--- config.mk ---
export PLATFORM = asap7
export DESIGN_NAME = div_seq
export DESIGN_NICKNAME = d
export VERILOG_FILES = /design/src/rtl/div_pkg.sv /design/src/rtl/div_step.sv /design/src/rtl/div_seq.sv
export SDC_FILE = /design/constraint.sdc
export NUM_CORES = 1
export LEC_CHECK = 0
export ABC_AREA = 1
export BUFFER_PORTS_ARGS = -buffer_cell BUFx2_ASAP7_75t_R
export CAP_MARGIN = 5
export CORE_ASPECT_RATIO = 0.7
export CORE_UTILIZATION = 35
export CORNER = BC
export DETAILED_ROUTE_END_ITERATION = 8
export PLACE_DENSITY = 0.57
export SLEW_MARGIN = 10
export SYNTH_ARGS = -nofsm -noshare
export SYNTH_HDL_FRONTEND = slang
export SYNTH_SLANG_ARGS = --single-unit
--- constraint.sdc ---
# times in ps, capacitances in fF
create_clock -name clk -period 200 [get_ports clk]
set_input_delay 30 -clock clk [delete_from_list [all_inputs] [get_ports clk]]
set_output_delay 30 -clock clk [all_outputs]
set_load 0.5 [all_outputs]
--- src/rtl/div_pkg.sv ---
// Shared types and constants for the sequential restoring divider.
package div_pkg;

    localparam int DIV_WIDTH = 8;

    typedef enum logic [1:0] {
        IDLE,
        RUN,
        DONE
    } state_t;

endpackage

--- src/rtl/div_step.sv ---
// One restoring-division step: shift in the next dividend bit, trial-subtract, keep or restore.
module div_step
    import div_pkg::*;
#(
    parameter int WIDTH = DIV_WIDTH
) (
    input  logic [WIDTH-1:0] rem_in,
    input  logic             bit_in,
    input  logic [WIDTH-1:0] divisor,
    output logic [WIDTH-1:0] rem_out,
    output logic             q_bit
);

    logic [WIDTH:0]   shifted;
    logic [WIDTH-1:0] diff;

    assign shifted = {rem_in, bit_in};
    assign q_bit   = (shifted >= {1'b0, divisor});
    // When the trial is non-negative the true difference is below the divisor,
    // so the low WIDTH bits of the modular subtraction are exact.
    assign diff    = shifted[WIDTH-1:0] - divisor;
    assign rem_out = q_bit ? diff : shifted[WIDTH-1:0];

endmodule

--- src/rtl/div_seq.sv ---
// Sequential unsigned divider: one restoring step per cycle, valid/ready on both sides.
module div_seq
    import div_pkg::*;
#(
    parameter int WIDTH = DIV_WIDTH
) (
    input  logic             clk,
    input  logic             reset,
    input  logic             in_valid,
    output logic             in_ready,
    input  logic [WIDTH-1:0] x,
    input  logic [WIDTH-1:0] y,
    output logic             out_valid,
    input  logic             out_ready,
    output logic [WIDTH-1:0] quot,
    output logic [WIDTH-1:0] rem,
    output logic             div_by_zero
);

    localparam int CW = $clog2(WIDTH) + 1;
    localparam logic [CW-1:0] LAST_STEP = CW'(WIDTH - 1);

    state_t           state_reg, state_next;
    logic [WIDTH-1:0] quot_reg;
    logic [WIDTH-1:0] rem_reg;
    logic [WIDTH-1:0] divisor_reg;
    logic [CW-1:0]    step_reg;
    logic             dbz_reg;

    logic [WIDTH-1:0] step_rem;
    logic             step_q;
    logic             accept;

    assign accept = in_valid && (state_reg == IDLE);

    // quot_reg doubles as the dividend shift register: its MSB feeds each step.
    div_step #(.WIDTH(WIDTH)) u_step (
        .rem_in  (rem_reg),
        .bit_in  (quot_reg[WIDTH-1]),
        .divisor (divisor_reg),
        .rem_out (step_rem),
        .q_bit   (step_q)
    );

    always_ff @(posedge clk) begin
        if (reset) begin
            state_reg <= IDLE;
        end else begin
            state_reg <= state_next;
        end
    end

    always_comb begin
        state_next = state_reg;
        case (state_reg)
            IDLE: if (in_valid) state_next = (y == '0) ? DONE : RUN;
            RUN:  if (step_reg == LAST_STEP) state_next = DONE;
            DONE: if (out_ready) state_next = IDLE;
            default: state_next = IDLE;
        endcase
    end

    always_ff @(posedge clk) begin
        if (reset) begin
            quot_reg    <= '0;
            rem_reg     <= '0;
            divisor_reg <= '0;
            step_reg    <= '0;
            dbz_reg     <= 1'b0;
        end else if (accept) begin
            if (y == '0) begin
                quot_reg <= '1;
                rem_reg  <= x;
                dbz_reg  <= 1'b1;
            end else begin
                quot_reg    <= x;
                rem_reg     <= '0;
                divisor_reg <= y;
                step_reg    <= '0;
                dbz_reg     <= 1'b0;
            end
        end else if (state_reg == RUN) begin
            rem_reg  <= step_rem;
            quot_reg <= WIDTH'({quot_reg, step_q});
            step_reg <= step_reg + CW'(1);
        end
    end

    assign in_ready    = (state_reg == IDLE);
    assign out_valid   = (state_reg == DONE);
    assign quot        = quot_reg;
    assign rem         = rem_reg;
    assign div_by_zero = dbz_reg;

endmodule
After elaboration in Yosys (flattened, before gate mapping):

Cells that the tools add are included.

* register bits after elaboration: 31
* input bits: 20
* output and inout bits: 19
* word-level logic and storage cells: 40

* add/sub/neg operators: 2
* magnitude comparators: 1
* equal/unequal tests: 7
* multiplexer cells: 16
* bitwise logic cells: 1
* reduce and logical (&&, ||, !) cells: 7

Operators with widths (number)
* 8-bit two-way mux: 7
* 4-bit two-way mux: 3
* 9-bit by 8-bit >= comparator with 1-bit output: 1
* 8-bit zero test: 1
* 2-bit two-way mux: 4
* 8-bit subtractor: 1
* 2-bit inequality test, second input constant: 3
* 2-bit case mux with 3 select lines: 1
* 4-bit by 1-bit adder with 4-bit output, second input constant: 1
* 4-bit by 3-bit == test with 1-bit output, second input constant: 1
* 2-bit AND reduction: 2
* 3-bit AND reduction: 1
* 2-bit by 1-bit == test with 1-bit output, second input constant: 1
* 2-bit == test, second input constant: 1
* 2-bit zero test: 1
* 2-bit by 1-bit inequality test with 1-bit output, second input constant: 1
* 2-bit nonzero test: 1
* 1-bit logical AND: 1
* 1-bit two-way mux: 1
* 1-bit inverter: 1

Logic depth before layout (Yosys ltp):

Gate-level depths: netlist of the first run.

* depth after elaboration: 4
* depth in mapped cells: 10
* gate-level depth less buffers: 10

Hierarchy:

A second synthesis of the first run with hierarchy kept.

* cell total of the unflattened synthesis: 319
* area, all modules: 36.640 µm²

Modules (own cells, without submodules)
* div_seq: instances 1, cells an instance 207, area each 25.048 µm², seq. area each 9.040 µm²
* div_step: instances 1, cells an instance 112, area each 11.591 µm², seq. area each 0.000 µm²

Worst setup path before layout of the first run:

No wires, ideal clock.

* path kind: reg-to-reg
* from: register rem_reg[0], in the netlist rem[0]
* to: register rem_reg[7], in the netlist rem[7]
* setup time: 15.4 ps
* arrival: 180.7 ps
* required time: 184.6 ps
* path slack: 3.9 ps
* stages on the path, launching flop included: 10
* buffers on the path: 0
* period minus slack after synthesis: 196.1 ps
* cell sequence: DFFHQNx1 -> XOR2x2 -> NOR2x1 -> INVx1 -> OAI21x1 -> AOI21x1 -> OAI21x1 -> NAND2x1 -> OAI21x1 -> AOI21x1

* word-level cells in the longest chain between the ends: 4
* elaborated cells on any way between the ends: 5
* those cells by class: add/sub: 1; order compare: 1; mux: 3

RTL lines
* start, declared: RTL line div_seq.sv:25 `logic [WIDTH-1:0] rem_reg;`
* start signal, assigned: RTL line div_seq.sv:83 `rem_reg <= step_rem;`
* 8-bit subtractor or 9-bit by 8-bit >= comparator with 1-bit output (tied branches): RTL line div_step.sv:21, div_step.sv:18
* 8-bit two-way mux (*): RTL line div_step.sv:22 `assign rem_out = q_bit ? diff : shifted[WIDTH-1:0];`
* 8-bit two-way mux (*): RTL line div_seq.sv:82 `end else if (state_reg == RUN) begin`
* 8-bit two-way mux (*): RTL line div_seq.sv:70 `end else if (accept) begin`

Every way passes the cells marked *; elsewhere a longest branch is shown, timed or not. The select of a mux whose other input is x is not followed.
A chain may end at the register's enable or synchronous reset.

Final worst setup path of the first run:

* from: register rem_reg[4], in the netlist rem[4]
* to: register rem_reg[3], in the netlist rem[3]

* word-level cells in the longest chain between the ends: 4

RTL lines
* 9-bit by 8-bit >= comparator with 1-bit output: RTL line div_step.sv:18 `assign q_bit = (shifted >= {1'b0, divisor});`
* 8-bit two-way mux: RTL line div_step.sv:22
* 8-bit two-way mux: RTL line div_seq.sv:82
* 8-bit two-way mux: RTL line div_seq.sv:70

No other way between the ends. The select of a mux whose other input is x is not followed.

==> results of run 1 <==
## stage by stage
step           setup slack [ps]  TNS (ps)
6_report                   7.67         0
2_1_floorplan              3.94         0
3_3_place_gp              0.177         0
5_1_grt                   0.387         0
4_1_cts                    3.29         0
3_5_place_dp             -0.577    -0.577
## cells by family (layout without fill, tap and decap cells)
| group | after synthesis | count (layout) | share of synthesized area [%] |
|---|---|---|---|
| flip-flops | 31 | 31 | 28.8 |
| AO/OA/AOI/OAI | 97 | 97 | 33.5 |
| buffers and inverters | 64 | 128 | 10.8 |
| AND/OR/NAND/NOR | 64 | 64 | 19.5 |
| XOR/XNOR | 13 | 13 | 6.69 |
| adder cells (fa/ha/maj) | 1 | 1 | 0.651 |
## cell type report
class,instances,share of cell area (%)
clock buffers,8,3.22
multi-input cells,175,48.6
flip-flops and latches,31,23.2
repair buffers,68,14.4
well taps,58,4.34
inverters,52,6.21
## cell usage after synthesis (2+ instances only)
cell      number  area [um2]
OA211x2        7       0.816
OA21x2        12        1.22
INVx2          8       0.467
BUFx2          9       0.656
AOI21x1       29        3.38
AND2x2         4       0.350
AO22x1         7       0.919
OR4x1          2       0.204
NOR2x1        23        2.01
INVx1         43        1.88
XOR2x2        10        1.60
AO21x1        25        2.19
NOR2x2         6       0.875
OAI21x1       16        1.87
BUFx3          2       0.175
XNOR2x2        2       0.321
AND3x1         7       0.612
DFFHQNx1      31        9.04
NAND2x1       20        1.75
## routing by layer
| layer | part of all wire, % | vias up |
|---|---|---|
| M7 | 0 | - |
| M6 | 0 | 0 |
| M5 | 3.2 | 0 |
| M4 | 7.2 | 25 |
| M3 | 42 | 89 |
| M2 | 48 | 1200 |
| M1 | - | 992 |
## what timing repair did
item	CTS	global route
endpoints found under the setup margin	0	3
hold buffers	0	0
setup buffers	0	3
## final timing paths
path,start,end,cells after the start
min,y[3],divisor_reg[3],2
max reg2reg,rem[4],rem[3],9
max,rem[4],rem[3],9
min reg2reg,step_reg[1],step_reg[1],2
## worst max-delay path, cell delays in order (launching register included)
cell and delay (ps):
DFFHQNx1 46, XOR2x2 37, NOR2x2 11, NAND2x1 12
OAI21x1 11, INVx2 8, OAI21x1 21, NOR2x1 14
OAI21x1 9, AOI21x1 10
## power by group through the flow
stage | clock network [W] | registers [W] | logic (W)
finish | 0.000256 | 0.000319 | 0.000702
global route | 0.000267 | 0.000321 | 0.000735
CTS | 0.000259 | 0.000320 | 0.000697
detailed placement | 0 | 0.000328 | 0.000695
global placement | 0 | 0.000328 | 0.000696
floorplan | 0 | 0.000334 | 0.000555
==> impl_results.md, run 1 <==
- WL per Instance: around 1.7 um
- # setup viols final: 0
- Largest net degree at the start of global routing: 19
- Most used cells in the layout excluding fill and tap cells: 43 x INVx1, 39 x BUFx2, 31 x DFFHQNx1
- Syn Inst Count: 270
- M4 Use GR: around 2.5%
- Area occupied by multi-input gates: 18.9 um2
- Initial DRC Count: 48
- Global routing's busiest layer: M2
- Total Wirelength: 655 um
- Avg Cell Area, Syn: around 0.12 um2
- Register Area: 9.04 um2
- DRT Pass-1 Iters: 4
- GRT M3 Usage: 10.6%
- Status: finished clean
- Peak supply drop: between 0.01 and 0.015 V
- M2 Usage GRT: ~16%
- Clock root buffer: BUFx4
- Synth cell types: 26
- Hold violation count in the final report: 0
- Filler instances: 505
- Internal power: between 0.0007 and 0.0008 W
- Ys Warns: 1
- CP endpoint kind: flop
- Switching part of the total power: roughly two fifths
- Net Count, Synth: 291
- GPL Wtd Cong: between 0.5 and 0.6
- Top FF cell, synth: DFFHQNx1
- Min Hold Slack: between 4 and 5 ps
- CTS tree: done
- Min-Delay Path Class: input pin to flop
- CTS Buffer Depth: 2
- Die ar.: 132 um2
- Fin Clk Skew: around 2.8 ps
- P_sw: slightly above 0.0005 W
- Worst Max-Slew Pin Slew: ~61 ps
- Leading cell type in the layout, fill and taps excluded: INVx1
- Cell area after layout: ~40 um2
- Post-synthesis register bit count: 31
- Layout cell share with drive strength beyond 1: a little under two fifths
- Residual DRC: 0
- Antenna Nets Post-Route: 0
- Startpoint types: flop
- F_max: between 5000 and 6000 MHz
- WL M4: approximately 47 um
- M3 routed WL: 274 um
- Crit-path max FO: 6
- DR vias: ~2300
- Post-Layout Cell Count: about 390
- Fin crit period: about 190 ps
- Global-route wire length before repair: 1070 um
- Max Slew Vio Count: 0
- RSZ-0062 raised after global routing: false
- WS Path Type: flop to flop
- Total power: ~0.0013 W
- Max_slew headroom: a little over 80%
- Worst reg-to-reg setup slack: between 7 and 8 ps
- Area growth, synth to finish: 24.2%
- Diodes inserted: 0
- GR Overflow Total: 0
- Leak: 23.5 nW
- Number of global-route vias before repair: about 2300
- CTS-repair resized insts: 0
- Core footprint: a little under 90 um2
- Chip Width: around 13 um
- Synthesized area: approximately 31 um2
- Nets: between 300 and 400
- Die Y: roughly 9.9 um
- CTS Buf Count: 5
- WP data arrival: 226 ps
- Reg clk slew, reported paths: 17 ps
- I/O Pins: 39
- IO buf count: 38
- FP Rows: 29
- Global Route Usage Sum: 6.41%
- H-tree depth: 2
- Cells after DPL: 381
- Placed wire-length estimate: about 510 um
- Initial core utilization: between 30% and 40%
- Routed length on M2: 312 um
- Worst skew pair latency: around 41 ps
- Placed inst area: around 37 um2
- Seq pwr share: roughly a quarter
- PD cells: around 33000 nW/um2
- Clock Power Share: between 20% and 30%
- Tcrit/Tclk final: 96.2%
- Clk sink count: 31
- Fin util: approximately 44%
- Vias per cell: 5.88
- Sequential cell area fraction in the yosys report: 28.8%
- Logic pwr share: 55.0%
- Async S/R FF share, synth: 0%
- Data required time at the worst endpoint: between 200 and 250 ps
- Max Cap Viol: 0
Note: power is estimated with default switching activity, not from simulation.
==> inputs of run 2 (changes only) <==
--- a/config.mk
+++ b/config.mk
@@ -13,6 +13,7 @@
 export CORNER = BC
 export DETAILED_ROUTE_END_ITERATION = 8
 export PLACE_DENSITY = 0.57
+export RECOVER_POWER = 100
 export SLEW_MARGIN = 10
 export SYNTH_ARGS = -nofsm -noshare
 export SYNTH_HDL_FRONTEND = slang
==> impl_results.md, run 2 (synthesis gave the netlist of run 1 again) <==
- Status: finished clean
- DR vias: 2303
- Peak supply drop: around 0.014 V
- H-tree depth: 2
- Diodes inserted: 0
- WL M4: between 50 and 60 um
- Antenna Nets Post-Route: 0
- Leak: 23.2 nW
- Leading cell type in the layout, fill and taps excluded: INVx1
- Max Cap Viol: 0
- Max Slew Vio Count: 0
- P_sw: a little over 0.0005 W
- CTS-repair resized insts: 0
- Residual DRC: 0
- Layout cell share with drive strength beyond 1: roughly 37%
- Internal power: 0.000769 W
- WL per Instance: between 1.5 and 2 um
- FP Rows: 29
- GPL Wtd Cong: 0.525
- RSZ-0062 raised after global routing: false
- Largest net degree at the start of global routing: 19
- Switching part of the total power: between 30% and 40%
- RR Startpoint: rem[4]
- Die Y: 9.92 um
- Data required time at the worst endpoint: 234 ps
- Clk sink count: 31
- Number of global-route vias before repair: between 2000 and 2500
- Cells after DPL: between 300 and 400
- Worst r2r dst: rem[1]
- FF-to-FF path depth: 9
- Fin crit period: 192 ps
- Reg clk slew, reported paths: ~17 ps
- Total power: approximately 0.0013 W
- F_max: between 5000 and 6000 MHz
- Min-Delay Path Class: input pin to flop
- Vias per cell: roughly 6
- PD cells: between 30000 and 40000 nW/um2
- Fin Clk Skew: between 2 and 3 ps
- Chip Width: between 10 and 15 um
- Hold Path Depth: 2
- Min-delay src: y[3]
- Worst reg-to-reg setup slack: 8 ps
- Core footprint: slightly below 90 um2
- Seq pwr share: between 20% and 30%
- Initial DRC Count: 51
- Post-Layout Cell Count: 392
- CTS tree: done
- Nets: 354
- Area growth, synth to finish: 23.5%
- WS Path Type: flop to flop
- CP endpoint kind: flop
- Clock root buffer: BUFx4
- Global-route wire length before repair: roughly 1100 um
- # setup viols final: 0
- CTS Buf Count: 5
- DP Worst Slack: -0.577 ps
- Filler instances: slightly above 500
- Clock Power Share: between 20 and 25%
- Routed length on M2: between 300 and 400 um
- DRT Pass-1 Iters: 4
- Fin Setup TNS: 0 ps
- Total Wirelength: approximately 660 um
- Tcrit/Tclk final: a little over nine tenths
- GR Overflow Total: 0
- Startpoint types: flop
- Global Route Usage Sum: ~6.4%
- WP data arrival: 225 ps
- I/O Pins: 39
- M3 routed WL: ~270 um
- Hold violation count in the final report: 0
- Logic pwr share: a little over half
- Setup WS post-layout: approximately 8.5 ps
- Worst skew pair latency: around 41 ps
- Initial core utilization: 35.5%
- Die ar.: around 130 um2
- Worst Max-Slew Pin Slew: 62.2 ps
- IO buf count: 38
- Max_slew headroom: 80.6%
- CTS Buffer Depth: 2
- Crit-path max FO: 6
- Most used cells in the layout excluding fill and tap cells: 45 x INVx1, 44 x BUFx2, 31 x DFFHQNx1
- Placed wire-length estimate: 515 um
- Hold Path Sink: divisor_reg[3]
==> run 2: area by class of cell <==
cell class	count	area (um2)	share of cell area (%)
Sequential cell	31	9.04	23.3
Tap cell	58	1.69	4.37
Clock buffer	8	1.25	3.24
Multi-Input combinational cell	175	18.9	48.9
Inverter	52	2.39	6.17
Timing Repair Buffer	68	5.44	14.0
==> run 2: power by group through the flow <==
stage	Clock, W	Combinational, W	Sequential (W)
after floorplan	0	0.000555	0.000334
after global placement	0	0.000696	0.000328
after detailed placement	0	0.000695	0.000328
after CTS	0.000259	0.000697	0.000320
after global routing	0.000267	0.000730	0.000320
final	0.000257	0.000698	0.000318
==> run 2: worst max path at each step <==
| stage | start | to | cells past startpoint |
|---|---|---|---|
| after global placement | rem[4] | rem[7] | 9 |
| final | rem[4] | rem[1] | 9 |
| after detailed placement | rem[2] | rem[7] | 9 |
| after floorplan | rem[0] | rem[7] | 9 |
| after global routing | rem[2] | rem[3] | 9 |
| after CTS | rem[2] | rem[7] | 9 |
==> run 2: layer usage <==
layer	vias to the layer above	track usage [%]	share of wire, %
M2	1190	16.5	47
M6	0	0	0
M4	25	2.49	8.1
M3	96	10.6	42
M7	-	0	0
M1	992	-	-
M5	0	1.95	3.2
==> run 2: worst max-delay path: stages, from the launching register on <==
cell and delay, ps:
DFFHQNx1 46, XOR2x2 37, NOR2x2 11, NAND2x1 12, OAI21x1 11, INVx2 8, OAI21x1 21, NOR2x1 14
OAI21x1 9, AOI21x1 10
==> run 2: through the flow <==
step	instance area (um2)	hold WS (ps)	utilization, %
6_report	38.7	3.62	43.8
5_1_grt	38.7	2.71	43.8
4_1_cts	38.7	3.69	43.8
3_5_place_dp	37.4	45.6	42.4
3_3_place_gp	37.4	44.4	42.4
2_1_floorplan	31.4	35.2	-
==> run 2: repair_timing <==
item	CTS	global route
setup buffers	0	3
hold buffers	0	0
setup endpoints to repair	0	3
==> inputs of run 3 (changes only) <==
--- a/config.mk
+++ b/config.mk
@@ -5,14 +5,14 @@
 export SDC_FILE = /design/constraint.sdc
 export NUM_CORES = 1
 export LEC_CHECK = 0
-export ABC_AREA = 1
+export ABC_AREA = 0
 export BUFFER_PORTS_ARGS = -buffer_cell BUFx2_ASAP7_75t_R
 export CAP_MARGIN = 5
 export CORE_ASPECT_RATIO = 0.7
-export CORE_UTILIZATION = 35
+export CORE_UTILIZATION = 50
 export CORNER = BC
 export DETAILED_ROUTE_END_ITERATION = 8
-export PLACE_DENSITY = 0.57
+export PLACE_DENSITY = 0.76
 export RECOVER_POWER = 100
 export SLEW_MARGIN = 10
 export SYNTH_ARGS = -nofsm -noshare
==> impl_results.md, run 3 <==
- Post-synth top area cell: DFFHQNx1
- Switching part of the total power: about a third
- Nets: approximately 320
- WP data arrival: 251 ps
- Synth cell types: 34
- Most frequent cell after synthesis: DFFHQNx1
- Synth top area share: between 30 and 40%
- Critical path, cell by cell: INVx1 > AND2x2 > FAx1 > MAJx2 > MAJx2 > MAJx2 > MAJx2 > XOR2x2 > AO221x2
- Vias per cell: 6.86
- Syn Inst Count: approximately 240
- CTS Buf Count: 5
- Placed wire-length estimate: 494 um
- Clock Power Share: between 10% and 20%
- PD cells: roughly 27000 nW/um2
- Number of global-route vias before repair: about 2200
- I/O Pins: 39
- CP startpoint: divisor_reg[0]
- Critical Path Most Common Cell: MAJx2
- Fin util: approximately 64%
- Initial core utilization: between 50% and 60%
- FP Rows: 23
- Startpoint types: flop
- # setup viols final: 9
- Worst path bufs/invs: 1
- Violated checks: negative setup slack
- Max Slew Vio Count: 0
- Top Family by Delay on Critical Path: adder cells
- Antenna Nets Post-Route: 0
- Tcrit/Tclk final: 111%
- CP endpoint kind: flop
- Sequential cell area fraction in the yosys report: a little under a third
- Residual DRC: 0
- Post-Layout Cell Count: roughly 350
- WS Path Type: flop to flop
- Max Cap Viol: 0
- Most used cells in the layout excluding fill and tap cells: 50 x BUFx2, 31 x INVx1, 31 x DFFHQNx1
- Worst Max-Slew Pin Slew: 49.2 ps
- DP Worst Slack: -28.8 ps
- Leading cell type in the layout, fill and taps excluded: BUFx2
- Ys Warns: 1
- Leak: between 20 and 25 nW
- DR vias: roughly 2400
- Peak supply drop: roughly 0.0094 V
- Min-Delay Path Class: input pin to flop
- P_sw: 0.000331 W
- Global Route Usage Sum: under 10%
- Crit-path max FO: 2
- Internal power: between 0.0006 and 0.0007 W
- Seq pwr share: ~31%
- Initial DRC Count: 94
- Min-delay src: x[5]
- Die ar.: 94.7 um2
- Fin Clk Skew: 3.31 ps
- Core footprint: 57.0 um2
- H-tree depth: 2
- CTS tree: done
- Layout cell share with drive strength beyond 1: 46.5%
- Fin crit period: approximately 220 ps
- Area growth, synth to finish: 23.0%
- Hold Path Depth: 3
- Worst skew pair latency: 38 ps
- Status: finished, violations left
- Clk sink count: 31
- Largest net degree at the start of global routing: 23
- GPL Wtd Cong: around 0.57
- WL per Instance: approximately 1.8 um
- Diodes inserted: 0
- CTS Buffer Depth: 2
- Worst path max stage delay: around 41 ps
- Synthesized area: 29.7 um2
- Post-synthesis register bit count: 31
- GR Overflow Total: 0
- Synth top cells by count: 31 x DFFHQNx1, 30 x INVx1, 18 x AOI21x1
- Avg Cell Area, Syn: approximately 0.12 um2
- Async S/R FF share, synth: 0%
- Chip Width: 11.2 um
- Hold violation count in the final report: 0
- Cells after DPL: 336
- Setup WS post-layout: -21.6 ps
- Top FF cell, synth: DFFHQNx1
- RSZ-0062 raised after global routing: true
- Logic pwr share: 52.3%
- Max_slew headroom: 84.6%
- Total Wirelength: around 630 um
- CP max-delay cell: DFFHQNx1
- Reg clk slew, reported paths: between 20 and 25 ps
- IO buf count: 38
- Area contributors post-synth: DFFHQNx1 30%, AOI21x1 7.1%, OA211x2 5.5%, AO21x1 5.0%, INVx1 4.4%
- Net Count, Synth: ~260
- FF-to-FF path depth: 9
- Die Y: approximately 8.4 um
- F_max: 4510 MHz
- Data required time at the worst endpoint: around 230 ps
- Total power: a little under 0.001 W
- Global-route wire length before repair: around 1000 um
- DRT Pass-1 Iters: 3
- RR Startpoint: divisor_reg[0]
- Critical path depth: 9
- Clock root buffer: BUFx2
-- run 3: changes by cell type after synthesis, sizes merged, moves of 5 or more --
cell   delta
OR3      +10
AO21      -8
AO221     +6
INV      -20
AO22      -5
AND2     +10
NAND2    -11
OA211     +7
NOR2     -23
AOI21    -11
OAI21    -12
OAI22     +8
-- run 3: worst paths after layout --
kind                  end  slack (ps)
setup reg to reg   rem[6]         -22
hold / removal    quot[5]           9
setup / recovery   rem[6]         -22
hold reg to reg   quot[2]          46
-- run 3: cell families after synthesis --
kind of cell / share of synthesized area [%]
AO/OA/AOI/OAI: 35.3
XOR/XNOR: 6.48
adder cells (fa/ha/maj): 2.45
buffers and inverters: 8.25
flip-flops: 30.4
AND/OR/NAND/NOR: 17.0
-- run 3: area by class of cell --
class	instances	area [um2]
sequential	31	9.04
timing repair buffer	71	5.67
multi-input combinational	162	18.3
fill	319	20.5
clock buffer	7	0.714
inverter	32	1.44
tap	46	1.34
-- run 3: worst min-delay path: cells and delay by family --
kind                   cells  cell delay [ps]
buffers and inverters      1               12
AOI/OAI and AO/OA          2               17
-- run 3: power groups by stage --
stage          combinational (W)  clock (W)  sequential (W)
5_1_grt                 0.000526   0.000170        0.000302
3_5_place_dp            0.000477          0        0.000309
4_1_cts                 0.000498   0.000163        0.000300
3_3_place_gp            0.000474          0        0.000309
2_1_floorplan           0.000367          0        0.000307
6_report                0.000507   0.000162        0.000300
-- run 3: metrics by stage --
stage	cell area, um2	setup TNS (ps)	hold slack, ps
floorplan	29.7	-33.0	35.4
global placement	35.3	-70.4	44.9
detailed placement	35.3	-86.6	45.0
CTS	36.5	-48.3	8.75
global route	36.5	-137	8.28
finish	36.5	-86.0	8.68
-- run 3: per-layer routing --
metal	part of all wire, %	wire (um)	track usage, %	vias to the layer above
M1	-	-	-	964
M2	44	275	21.1	1275
M3	44	274	15.3	135
M4	10	65	3.06	21
M5	2.2	14	1.67	0
M6	0	0	0	0
M7	0	0	0	-
-- run 3: repair_timing --
action | in CTS | in global routing
setup buffers | 7 | 2
hold buffers | 0 | 0
gates resized for setup | 1 | 2
cloned | 0 | 0
setup endpoints to repair | 8 | 9
pin swaps | 18 | 8
